==> src/rtl/kypd_pkg.sv <==
// Shared definitions for the PmodKYPD key-side emulator: FSM states and the
// hex-code to row/column map, kept here so the scanner side can reuse it.
package kypd_pkg;

  typedef enum logic [2:0] {
    IDLE       = 3'd0,
    BOUNCE_IN  = 3'd1,
    HOLD       = 3'd2,
    BOUNCE_OUT = 3'd3,
    GAP        = 3'd4
  } kypd_state_t;

  typedef struct packed {
    logic [1:0] row;
    logic [1:0] col;
  } key_pos_t;

  // Row 0 is the top, column 0 the leftmost.
  function automatic key_pos_t key_to_pos(input logic [3:0] code);
    key_pos_t pos;
    case (code)
      4'h1: pos = '{row: 2'd0, col: 2'd0};
      4'h2: pos = '{row: 2'd0, col: 2'd1};
      4'h3: pos = '{row: 2'd0, col: 2'd2};
      4'hA: pos = '{row: 2'd0, col: 2'd3};
      4'h4: pos = '{row: 2'd1, col: 2'd0};
      4'h5: pos = '{row: 2'd1, col: 2'd1};
      4'h6: pos = '{row: 2'd1, col: 2'd2};
      4'hB: pos = '{row: 2'd1, col: 2'd3};
      4'h7: pos = '{row: 2'd2, col: 2'd0};
      4'h8: pos = '{row: 2'd2, col: 2'd1};
      4'h9: pos = '{row: 2'd2, col: 2'd2};
      4'hC: pos = '{row: 2'd2, col: 2'd3};
      4'h0: pos = '{row: 2'd3, col: 2'd0};
      4'hF: pos = '{row: 2'd3, col: 2'd1};
      4'hE: pos = '{row: 2'd3, col: 2'd2};
      default: pos = '{row: 2'd3, col: 2'd3};
    endcase
    return pos;
  endfunction

endpackage

==> src/rtl/kypd_emulator.sv <==
// Key side of the 4x4 row/column scan: presses one latched key with modelled
// contact bounce, hold and inter-key gap, answering the scanner's column drive.
module kypd_emulator #(
  parameter int BOUNCE_PERIOD  = 1000,
  parameter int BOUNCE_TOGGLES = 6,
  parameter int HOLD_CYCLES    = 5_000_000,
  parameter int GAP_CYCLES     = 2_500_000
) (
  input  logic       clk,
  input  logic       rst,
  input  logic [3:0] key_code,
  input  logic       key_valid,
  output logic       key_ready,
  input  logic [3:0] col_n,
  output logic [3:0] row_n,
  output logic       pressed,
  output logic       busy,
  output logic       done
);
  import kypd_pkg::*;

  localparam int MAX_AB  = (BOUNCE_PERIOD > HOLD_CYCLES) ? BOUNCE_PERIOD : HOLD_CYCLES;
  localparam int MAX_LEN = (MAX_AB > GAP_CYCLES) ? MAX_AB : GAP_CYCLES;
  localparam int CW      = $clog2(MAX_LEN + 1);
  localparam int TW      = (BOUNCE_TOGGLES > 0) ? $clog2(BOUNCE_TOGGLES + 1) : 1;

  localparam logic [CW-1:0] PERIOD_LOAD = CW'(BOUNCE_PERIOD - 1);
  localparam logic [CW-1:0] HOLD_LOAD   = CW'(HOLD_CYCLES - 1);
  localparam logic [CW-1:0] GAP_LOAD    = CW'(GAP_CYCLES - 1);
  localparam logic [TW-1:0] TOG_LAST    = TW'((BOUNCE_TOGGLES > 0) ? BOUNCE_TOGGLES - 1 : 0);
  localparam bit            NO_BOUNCE   = (BOUNCE_TOGGLES == 0);

  if (BOUNCE_TOGGLES % 2 != 0 || BOUNCE_TOGGLES < 0) begin : g_bad_toggles
    $error("kypd_emulator: BOUNCE_TOGGLES must be even and non-negative");
  end
  if (BOUNCE_PERIOD < 1 || HOLD_CYCLES < 1 || GAP_CYCLES < 1) begin : g_bad_lengths
    $error("kypd_emulator: BOUNCE_PERIOD, HOLD_CYCLES and GAP_CYCLES must be >= 1");
  end

  kypd_state_t   state_reg, state_next;
  logic [CW-1:0] cnt_reg, cnt_next;
  logic [TW-1:0] tog_reg, tog_next;
  logic [3:0]    key_reg, key_next;
  key_pos_t      pos;

  always_ff @(posedge clk) begin
    if (rst) begin
      state_reg <= IDLE;
      cnt_reg   <= '0;
      tog_reg   <= '0;
      key_reg   <= '0;
    end else begin
      state_reg <= state_next;
      cnt_reg   <= cnt_next;
      tog_reg   <= tog_next;
      key_reg   <= key_next;
    end
  end

  // Each phase loads the down-counter with its length minus one; the zero
  // count either reloads the next bounce segment or moves to the next phase.
  always_comb begin
    state_next = state_reg;
    cnt_next   = cnt_reg;
    tog_next   = tog_reg;
    key_next   = key_reg;
    case (state_reg)
      IDLE: begin
        if (key_valid) begin
          key_next = key_code;
          tog_next = '0;
          if (NO_BOUNCE) begin
            state_next = HOLD;
            cnt_next   = HOLD_LOAD;
          end else begin
            state_next = BOUNCE_IN;
            cnt_next   = PERIOD_LOAD;
          end
        end
      end
      BOUNCE_IN, BOUNCE_OUT: begin
        if (cnt_reg != '0) begin
          cnt_next = cnt_reg - CW'(1);
        end else if (tog_reg != TOG_LAST) begin
          tog_next = tog_reg + TW'(1);
          cnt_next = PERIOD_LOAD;
        end else begin
          tog_next = '0;
          if (state_reg == BOUNCE_IN) begin
            state_next = HOLD;
            cnt_next   = HOLD_LOAD;
          end else begin
            state_next = GAP;
            cnt_next   = GAP_LOAD;
          end
        end
      end
      HOLD: begin
        if (cnt_reg != '0) begin
          cnt_next = cnt_reg - CW'(1);
        end else if (NO_BOUNCE) begin
          state_next = GAP;
          cnt_next   = GAP_LOAD;
        end else begin
          state_next = BOUNCE_OUT;
          cnt_next   = PERIOD_LOAD;
          tog_next   = '0;
        end
      end
      GAP: begin
        if (cnt_reg != '0) begin
          cnt_next = cnt_reg - CW'(1);
        end else begin
          state_next = IDLE;
        end
      end
      default: state_next = IDLE;
    endcase
  end

  always_comb begin
    pressed   = 1'b0;
    busy      = (state_reg != IDLE);
    key_ready = (state_reg == IDLE) && !rst;
    done      = (state_reg == GAP) && (cnt_reg == '0) && !rst;
    case (state_reg)
      BOUNCE_IN:  pressed = ~tog_reg[0];
      HOLD:       pressed = 1'b1;
      BOUNCE_OUT: pressed = tog_reg[0];
      default:    pressed = 1'b0;
    endcase
  end

  assign pos = key_to_pos(key_reg);

  // Only the latched key's row follows its column; all other rows stay open.
  for (genvar gi = 0; gi < 4; gi++) begin : g_row
    assign row_n[gi] = (pressed && (pos.row == 2'(gi))) ? col_n[pos.col] : 1'b1;
  end

endmodule

==> config.mk <==
export PLATFORM = asap7
export DESIGN_NAME = kypd_emulator
export DESIGN_NICKNAME = d
export VERILOG_FILES = /design/src/rtl/kypd_pkg.sv /design/src/rtl/kypd_emulator.sv
export SDC_FILE = /design/constraint.sdc
export NUM_CORES = 1
export LEC_CHECK = 0
export ABC_CLOCK_PERIOD_IN_PS = 757
export BUFFER_PORTS_ARGS = -buffer_cell BUFx4_ASAP7_75t_R
export CORE_UTILIZATION = 25
export CORNER = WC
export DETAILED_ROUTE_END_ITERATION = 7
export GPL_TIMING_DRIVEN = 1
export PLACE_DENSITY = 0.52
export SETUP_SLACK_MARGIN = 2.0
export SYNTH_ARGS = -nofsm -noshare
export SYNTH_HDL_FRONTEND = slang
export SYNTH_SLANG_ARGS = --single-unit
==> constraint.sdc <==
# times in ps, capacitances in fF
create_clock -name clk -period 757 [get_ports clk]
set_input_delay 37.85 -clock clk [delete_from_list [all_inputs] [get_ports clk]]
set_output_delay 37.85 -clock clk [all_outputs]
set_load 1 [all_outputs]
**Yosys cells after proc, flatten, opt, wreduce, memory -nomap -nowiden**

Memory sizes are Yosys's and may differ from the RTL's. A register that Yosys moved wholly into a read port is not among the register bits.
Index checks and enable logic that the tools add are counted.

- Add/subtract/negate cells: 2
- $lt $le $gt $ge: 1
- Eq/ne operators: 14
- Mux-type cells: 27
- Bitwise logic cells: 1
- Reductions and logical operators: 20

Operators by type and width:

| kind | count |
|---|---|
| 23-bit 2-to-1 mux | 6 |
| 23-bit one-hot mux with 4 select lines | 1 |
| 3-bit 2-to-1 mux | 9 |
| 23-bit zero test | 1 |
| 23-bit nonzero test | 1 |
| 23-bit by 1-bit subtractor with 23-bit output, second input constant | 1 |
| 2-bit inequality test, second input constant | 6 |
| 3-bit one-hot mux with 4 select lines | 1 |
| 3-bit one-hot mux with 3 select lines | 1 |
| 4-bit 2-to-1 mux | 2 |
| 1-bit logical AND | 7 |
| 3-bit by 2-bit equality test with 1-bit output, second input constant | 2 |
| 3-bit nonzero test | 2 |
| 1-bit 2-to-1 mux | 5 |
| 5-bit AND reduction | 1 |
| 2-bit equality test, second input constant | 2 |
| 4-bit AND reduction | 1 |
| 4-bit nonzero test | 1 |
| 3-bit by 1-bit adder with 3-bit output, second input constant | 1 |
| 3-bit by 1-bit equality test with 1-bit output, second input constant | 1 |
| 3-bit equality test, second input constant | 1 |
| 3-bit zero test | 1 |
| 2-bit by 3-bit < comparator with 1-bit output, second input constant | 1 |
| 3-bit inequality test, second input constant | 1 |
| other kinds (9) | 9 |

- Flip-flop bits (word level): 33
- Bits in read-only memories: 64
- Input bits: 11
- Word-level logic and storage cells: 70
- Memories kept: 1

Memory list:

| memory | depth | width | read ports | clocked after memory_dff | wr ports | line | RTL |
|---|---|---|---|---|---|---|---|
| (no name shown) | 16 | 4 | 1 | 1 | 0 | kypd_pkg.sv:21 | `case (code)` |

**Longest topological paths before layout**

Gate-level depths: netlist (run 1).

- Depth after elaboration: 5
- Mapped depth: 8

**Least setup slack after synthesis (run 1)**

OpenSTA, ideal clock, no wires.

- Path type: flip-flop to flip-flop
- From: register state_reg[1]
- To: register cnt_reg[15]
- Data arrival time: 409.1 ps
- Setup slack: 320.3 ps
- Cell stages (with the launch flop): 9
- Path buffers: 3
- Clock period less this slack: 436.7 ps
- Cell sequence: DFFHQNx1 -> BUFx4f -> AND2x4 -> XNOR2x1 -> BUFx4f -> AOI21x1 -> AND3x1 -> AO32x1 -> BUFx2

- Word-level cells in the longest chain between the ends: 4
- Elaborated cells between the ends (all ways): 11
- Those cells by class: 6 x eq/ne; 1 x mux; 4 x reduce/logical

Ends and longest elaborated chain:

| element | line | RTL |
|---|---|---|
| start: declaration | kypd_emulator.sv:40 | `kypd_state_t state_reg, state_next;` |
| start signal: assignment | kypd_emulator.sv:53 | `state_reg <= state_next;` |
| 3-bit by 1-bit equality test with 1-bit output / 3-bit by 2-bit equality test with 1-bit output (equally long branches) | kypd_emulator.sv:67 | `case (state_reg)` |
| 2-bit OR reduction | kypd_emulator.sv:67 |  |
| 4-bit nonzero test (no source line) | n/a |  |
| 3-bit AND reduction (no source line) | n/a |  |
| end signal: assignment | kypd_emulator.sv:54 | `cnt_reg <= cnt_next;` |
| end: declaration | kypd_emulator.sv:41 | `logic [CW-1:0] cnt_reg, cnt_next;` |

Several ways; a longest one is shown, not always the timed one.
A chain may end at the register's enable or synchronous reset.

**Worst setup path in the final report (run 1)**

- From: register cnt_reg[0]
- To: output done

- Word-level cells in the longest chain between the ends: 3

Ends and longest elaborated chain:

| element | line | RTL |
|---|---|---|
| 23-bit zero test | kypd_emulator.sv:125 | `done = (state_reg == GAP) && (cnt_reg == '0) && !rst;` |
| 1-bit logical AND (2 in a row) | kypd_emulator.sv:125 |  |
| end: declaration | kypd_emulator.sv:18 | `output logic done` |

No other way between the ends.

==> results of run 1 <==
==> final timing paths <==
check,to,slack [ps]
setup / recovery,done,144
hold / removal,state_reg[2]$_SDFFE_PP0P_,22
setup reg to reg,cnt_reg[3]$_SDFFE_PP0P_,171
hold reg to reg,cnt_reg[14]$_SDFFE_PP0P_,105
==> synthesized netlist by cell type (3+ instances only) <==
master | n | area [um2]
AO221x1 | 9 | 1.31
OA21x2 | 4 | 0.408
INVx1 | 32 | 1.40
NAND3x1 | 3 | 0.481
AND2x2 | 14 | 1.22
AOI21x1 | 15 | 1.75
AO21x1 | 17 | 1.49
AOI211x1 | 4 | 0.700
OR2x2 | 9 | 0.787
OA211x2 | 9 | 1.05
AND4x1 | 15 | 1.53
AOI221x1 | 14 | 2.86
INVx2 | 3 | 0.175
BUFx3 | 9 | 0.787
XNOR2x2 | 4 | 0.642
OR3x1 | 16 | 1.40
OAI21x1 | 4 | 0.467
NOR2x1 | 10 | 0.875
DFFHQNx1 | 37 | 10.8
NAND2x1 | 19 | 1.66
AND5x1 | 8 | 0.933
OR5x1 | 4 | 0.467
AND3x1 | 25 | 2.19
BUFx2 | 17 | 1.24
BUFx6f | 3 | 0.437
AO32x1 | 6 | 0.700
==> worst max-delay path: cells and delay by family (launching register included) <==
| family | cells | cell delay (ps) |
|---|---|---|
| buffers and inverters | 2 | 48 |
| AND/OR/NAND/NOR | 4 | 327 |
| flip-flops | 1 | 118 |
==> area by class of cell <==
cell class	instances	area, um2
fill	741	118
multi-input combinational	227	26.0
sequential	37	10.8
tap	94	2.74
timing repair buffer	19	1.91
inverter	35	1.57
clock buffer	7	0.700
==> power breakdown <==
part / internal (mW) / switching, mW / total, mW
Clock: 0.0122 / 0.0151 / 0.0273
Sequential: 0.0518 / 0.00633 / 0.0582
Combinational: 0.0227 / 0.0253 / 0.0483
Total: 0.0867 / 0.0467 / 0.134
==> layer usage <==
layer	track usage	vias up	wire length (um)
M5	0.0153	0	24
M4	0.00974	21	52
M6	0	0	0
M2	0.116	1711	361
M3	0.0971	157	430
M1	-	1204	-
M7	0	-	0
==> through the flow <==
step / instance area [um2] / hold slack [ps] / util / setup WS (ps) / cells
2_1_floorplan: 41.0 / 64.0 / - / 320 / 330
3_3_place_gp: 43.0 / 104 / 0.266 / 183 / 412
3_5_place_dp: 43.0 / 104 / 0.266 / 180 / 412
4_1_cts: 43.7 / 21.8 / 0.270 / 139 / 419
5_1_grt: 43.7 / 21.7 / 0.270 / 121 / 419
6_report: 43.7 / 22.1 / 0.270 / 144 / 419
==> logic make-up after synthesis <==
group,after synthesis
and+or+nand+nor,129
AOI/OAI and AO/OA,91
buffers and inverters,66
DFF,37
xor gates and xnor gates,7
==> cell usage in the layout, fill, tap and decap left out, types with 15 or more instances in the layout <==
cell type / instances
NAND2x1: 19
AND3x1: 25
AND4x1: 15
OR3x1: 16
AO21x1: 17
INVx1: 32
BUFx4: 23
DFFHQNx1: 37
AOI21x1: 15
==> results.md, run 1 <==
* Status: completed
* # IOs at 19
* Leakage at between 400 and 500 nW
* Core Region at 162 um2
* Post_cts resized at 0
* VDD IR-drop max at roughly 1.0 mV
* Post-synthesis simple-gate area fraction at 0.308
* Fraction of layout cells with a size suffix above 1 at 0.246
* R2r startpoint: cnt_reg[5]$_SDFFE_PP0P_
* Post-synthesis register bit count at 37
* Pre-antenna DRT Iters at 4
* Relative slew slack at 0.264
* Clk_skew at about 6.1 ps
* Core Rows at 47
* Setup crit start: cnt_reg[0]$_SDFFE_PP0P_
* DRC Markers at 0
* Crit Path Class: reg2out
* Post-synthesis adder-cell area fraction at 0
* Via count at 3,093
* CTS tree: built
* Largest net degree at the start of global routing at 32
* Power, Total at roughly 130 uW
* RSZ-0062 raised after global routing: no
* Routed WL at 868 um
* Post-DP HPWL at between 600 and 700 um
* Clock slew at reported path FFs at about 34 ps
* CTS Buffer Depth at 2
* RePlAce Congestion at roughly 0.57
* Die Span Y at between 10 and 15 um
* Clock Sink Count at 37
* ANT nets after route at 0
* Die area at about 220 um2
* Async set-reset flop share out of synthesis at 0
* Net Count, Synth at around 340
* Vias in the first global route at 2,812
* Hold Path Origin: rst
* CP max stage cell: DFFHQNx1
* Worst Path Arrival at between 500 and 600 ps
* FMAX at around 1600 MHz
* Complex-gate fraction of the synthesized area at 0.298
* H-tree depth at 2
* Worst-skew pair later-pin latency at between 80 and 90 ps
* Clk root buf: BUFx4
* Initial Util at 0.254
* Max-slew violations at 0
* Die W at 14.8 um
* Required time worst endpoint at between 700 and 800 ps
* First-pass GRT wire length at roughly 1.4 mm
* Tmin final at about 600 ps
* Synthesized area per cell at 0.124 um2
* Fin crit share at 0.810
* Ys flop type: DFFHQNx1
* Slowest stage delay, CP at about 120 ps
* Critical-path cell list: AND5x2, AND4x1, NAND2x1, OR3x1, INVx1, BUFx4
* CP Max Fanout at 13
* CP Capture Type: output pin
* GR Overflow Total at 0
* Register area share after synthesis at 0.263
* Area growth from synthesis to layout at 6.47%
* Layout net count at 336
* Iter 0 DRT Violations at 118
* Worst slew pin tran at 236 ps
* DR WL/cell at between 2 and 2.5 um
* Largest family of logic cells by synthesized area: simple AND/OR/NAND/NOR gates
* Hold buffers post-CTS at 0
* Distinct cell type count after synthesis at 39
* IO Port Bufs at 18
* Final setup viols at 0
* WHS Path Cells at 2
* Gr usage total at 0.0491
* Post-Syn Area at ~40 um2
* Post-CTS Setup Repair Bufs at 0
* Max reg flops at 23
* Xor-xnor portion of the synthesized cell area at 0.0277
* HP Class: in2reg
* Sum Neg Setup Slack at 0 ps
* Ys Warns at 1
* R2R depth at 5
* Post-DR vias/cell at between 7 and 8
* CTS Buf Count at 5
* Maxcap violations at 0
* Gate Count Post-Synth at 330
* Pwr dens at 3060 mW/mm2
* Worst setup SP type: register
* Diodes inserted at 0
* Final hold violations at 0
Note: power is estimated with default switching activity, not from simulation.
==> run 2: changes to the inputs <==
- ABC_AREA: not set -> 1
- ABC_CLOCK_PERIOD_IN_PS: 757 -> 510
- PLACE_DENSITY: 0.52 -> 0.53
- clock period: 757 -> 510 ps (I/O delays scaled with it)
==> results.md, run 2 <==
* Fill cell count at 764 (was 741)
* Cells after DPL at 470 (was 412)
* Flop pwr share at 0.259 (was 0.435)
* Leakage at 550 nW (was 468 nW)
* CTS Buf Count at 5 (unchanged)
* Worst slew pin tran at 148 ps (was 236 ps)
* Fraction of layout cells with a size suffix above 1 at 0.317 (was 0.246)
* Synthesized area per cell at 0.121 um2 (was 0.124 um2)
* GR Overflow Total at 0 (unchanged)
* Final hold violations at 0 (unchanged)
* Clk network pwr share at 0.086 (was 0.204)
* Clock slew at reported path FFs at 34 ps (about the same)
* Sw Ratio at 0.476 (was 0.349)
* Final worst slack at 16.5 ps (was 144 ps)
* Util after Layout at 0.299 (was 0.270)
* Relative slew slack at 0.536 (was 0.264)
* Initial Util at 0.257 (was 0.254)
* HP Class: in2reg (unchanged)
* Clk_skew at 4.84 ps (was 6.07 ps)
* Ys Warns at 1 (unchanged)
* Via count at 2,984 (was 3,093)
* Maxcap violations at 0 (unchanged)
* CTS Buffer Depth at 2 (unchanged)
* Gate Count Post-Synth at 348 (was 330)
* Commonest cells after routing, fill and taps aside: NAND2x1 (38), DFFHQNx1 (37), AOI21x1 (35), INVx1 (34), NOR2x1 (33) (was DFFHQNx1 (37), INVx1 (32), AND3x1 (25), BUFx4 (23), NAND2x1 (19))
* Synth area leaders: DFFHQNx1 (26%), AOI21x1 (9.7%), OAI21x1 (8.8%) (was DFFHQNx1 (26%), AOI221x1 (7.0%), AND3x1 (5.3%))
* Iter 0 DRT Violations at 48 (was 118)
* Async set-reset flop share out of synthesis at 0 (unchanged)
* Net Count, Synth at 359 (was 341)
* Ys flop type: DFFHQNx1 (unchanged)
* Reg area at 10.8 um2 (unchanged)
* CP Max Fanout at 6 (was 13)
* Core Rows at 47 (unchanged)
* P_sw at 225 uW (was 46.7 uW)
* Tmin final at 494 ps
* Final setup viols at 0 (unchanged)
* Commonest cells in the netlist: NAND2x1 (39), DFFHQNx1 (37), INVx1 (36), AOI21x1 (35), NOR2x1 (34) (was DFFHQNx1 (37), INVx1 (32), AND3x1 (25), NAND2x1 (19))
* RSZ-0062 raised after global routing: no (unchanged)
* Worst Path Arrival at 468 ps (was 575 ps)
* Pwr dens at 9610 mW/mm2 (was 3060 mW/mm2)
* Share of the synthesized area in the top cell type at 0.256 (was 0.263)
* FMAX at between 2000 and 2500 MHz
* Wire length on M3 at 433 um (was 430 um)
* WL M4 at 43 um (was 52 um)
* Top cell type by total area after synthesis: DFFHQNx1 (unchanged)
* Fin crit share at 0.968
* Required time worst endpoint at 485 ps (was 719 ps)
* Die Span Y at 15.0 um (was 14.8 um)
* IO Port Bufs at 18 (unchanged)
* Die W at 15.0 um (was 14.8 um)
* Power, Total at 473 uW (was 134 uW)
* Crit Path Class: reg2out (unchanged)
* Post-synthesis register bit count at 37 (unchanged)
* Pint at 247 uW (was 86.7 uW)
* Vias in the first global route at 2,809 (was 2,812)
* Status: completed (unchanged)
* Cell with the most instances after synthesis: NAND2x1 (was DFFHQNx1)
* CP Capture Type: output pin (unchanged)
* Clock Sink Count at 37 (unchanged)
* DR WL/cell at 1.65 um (was 2.07 um)
* Diodes inserted at 0 (unchanged)
* Distinct cell type count after synthesis at 31 (was 39)
* Wire length on M2 at 324 um (was 361 um)
* RePlAce Congestion at 0.522 (was 0.566)
* Core Region at 164 um2 (was 162 um2)
* Post-DR vias/cell at 6.07 (was 7.38)
* Layout net count at 409 (was 336)
* Largest net degree at the start of global routing at 19 (was 32)
* Gate power share at 0.654 (was 0.361)
* Pre-antenna DRT Iters at 3 (was 4)
* Sum Neg Setup Slack at 0 ps (unchanged)
* ANT nets after route at 0 (unchanged)
* First-pass GRT wire length at 1.33 mm (was 1.35 mm)
* Area growth from synthesis to layout at 16.7% (was 6.47%)
* Clk root buf: BUFx4 (unchanged)
* Finished Layout Cells at 492 (was 419)
* Post-DP HPWL at 635 um (was 623 um)
* Routed WL at 813 um (was 868 um)
* Worst-skew pair later-pin latency at 82 ps (was 81 ps)
* Register area share after synthesis at 0.256 (was 0.263)
* Post-Syn Area at 42.2 um2 (was 41.0 um2)
* VDD IR-drop max at 1.72 mV (was 1.00 mV)
* CTS tree: built (unchanged)
* # IOs at 19 (unchanged)
* Multi-input logic area at 28.2 um2 (was 26.0 um2)
* H-tree depth at 2 (unchanged)
* Die area at 225 um2 (was 219 um2)
* Gr usage total at 0.0456 (was 0.0491)
* Max reg flops at 23 (unchanged)
* Worst setup SP type: register (unchanged)
* Dpl ws at 17.9 ps (was 180 ps)
* Max-slew violations at 0 (unchanged)
* DRC Markers at 0 (unchanged)
* Commonest non-fill, non-tap cell in the layout: NAND2x1 (was DFFHQNx1)
## run 2: cell type report
class                      instances  share of cell area
clock buffer                       7              0.0142
sequential                        37               0.219
timing repair buffer              52              0.0897
inverter                          49              0.0489
multi-input combinational        253               0.572
tap                               94              0.0557
## run 2: cells by family (layout without fill, tap and decap cells)
logic type	after synthesis	count (layout)	share of synthesized area
flip-flops	37	37	0.256
AND/OR/NAND/NOR	142	142	0.359
XOR/XNOR	11	11	0.0418
AO/OA/AOI/OAI	100	100	0.263
buffers and inverters	58	108	0.0805
## run 2: final timing paths
kind | startpoint | endpoint | slack (ps) | cells after the start
max | cnt_reg[0]$_SDFFE_PP0P_ | done | 16 | 7
min | key_code[0] | key_reg[0]$_SDFFE_PP0P_ | 8 | 3
max reg2reg | cnt_reg[1]$_SDFFE_PP0P_ | cnt_reg[11]$_SDFFE_PP0P_ | 26 | 10
min reg2reg | key_reg[2]$_SDFFE_PP0P_ | key_reg[2]$_SDFFE_PP0P_ | 106 | 2
## run 2: what timing repair did
item	CTS	global route
hold buffers	2	0
cloned	0	0
pin swaps	0	1
endpoints found under the setup margin	1	9
setup buffers	2	11
endpoints found under the hold margin	6	0
gates resized for setup	0	6
## run 2: critical path, stage by stage, from the launching register on
cell and delay, ps:
DFFHQNx1 99, NAND2x2 37, NOR2x2 38, NAND2x2 52
NOR2x2 37, AND2x2 44, AND5x1 36, BUFx4 41
## run 2: power groups by stage
stage	clock, mW	sequential, mW	combinational, mW
floorplan	0	0.128	0.252
global placement	0	0.127	0.293
detailed placement	0	0.127	0.294
CTS	0.0414	0.123	0.297
global route	0.0430	0.124	0.326
finish	0.0409	0.123	0.310
## run 2: metal layers
| layer | vias to the layer above | track usage | part of all wire |
|---|---|---|---|
| M7 | - | 0 | 0 |
| M6 | 0 | 0 | 0 |
| M5 | 0 | 0.0107 | 0.015 |
| M4 | 9 | 0.0154 | 0.053 |
| M3 | 93 | 0.0973 | 0.53 |
| M2 | 1646 | 0.0963 | 0.40 |
| M1 | 1236 | - | - |
## run 2: through the flow
stage / cell area (um2) / hold slack, ps
CTS: 48.1 / 6.95
global placement: 47.2 / 86.0
global route: 49.2 / 6.06
floorplan: 42.2 / 49.0
detailed placement: 47.2 / 87.3
finish: 49.2 / 7.79
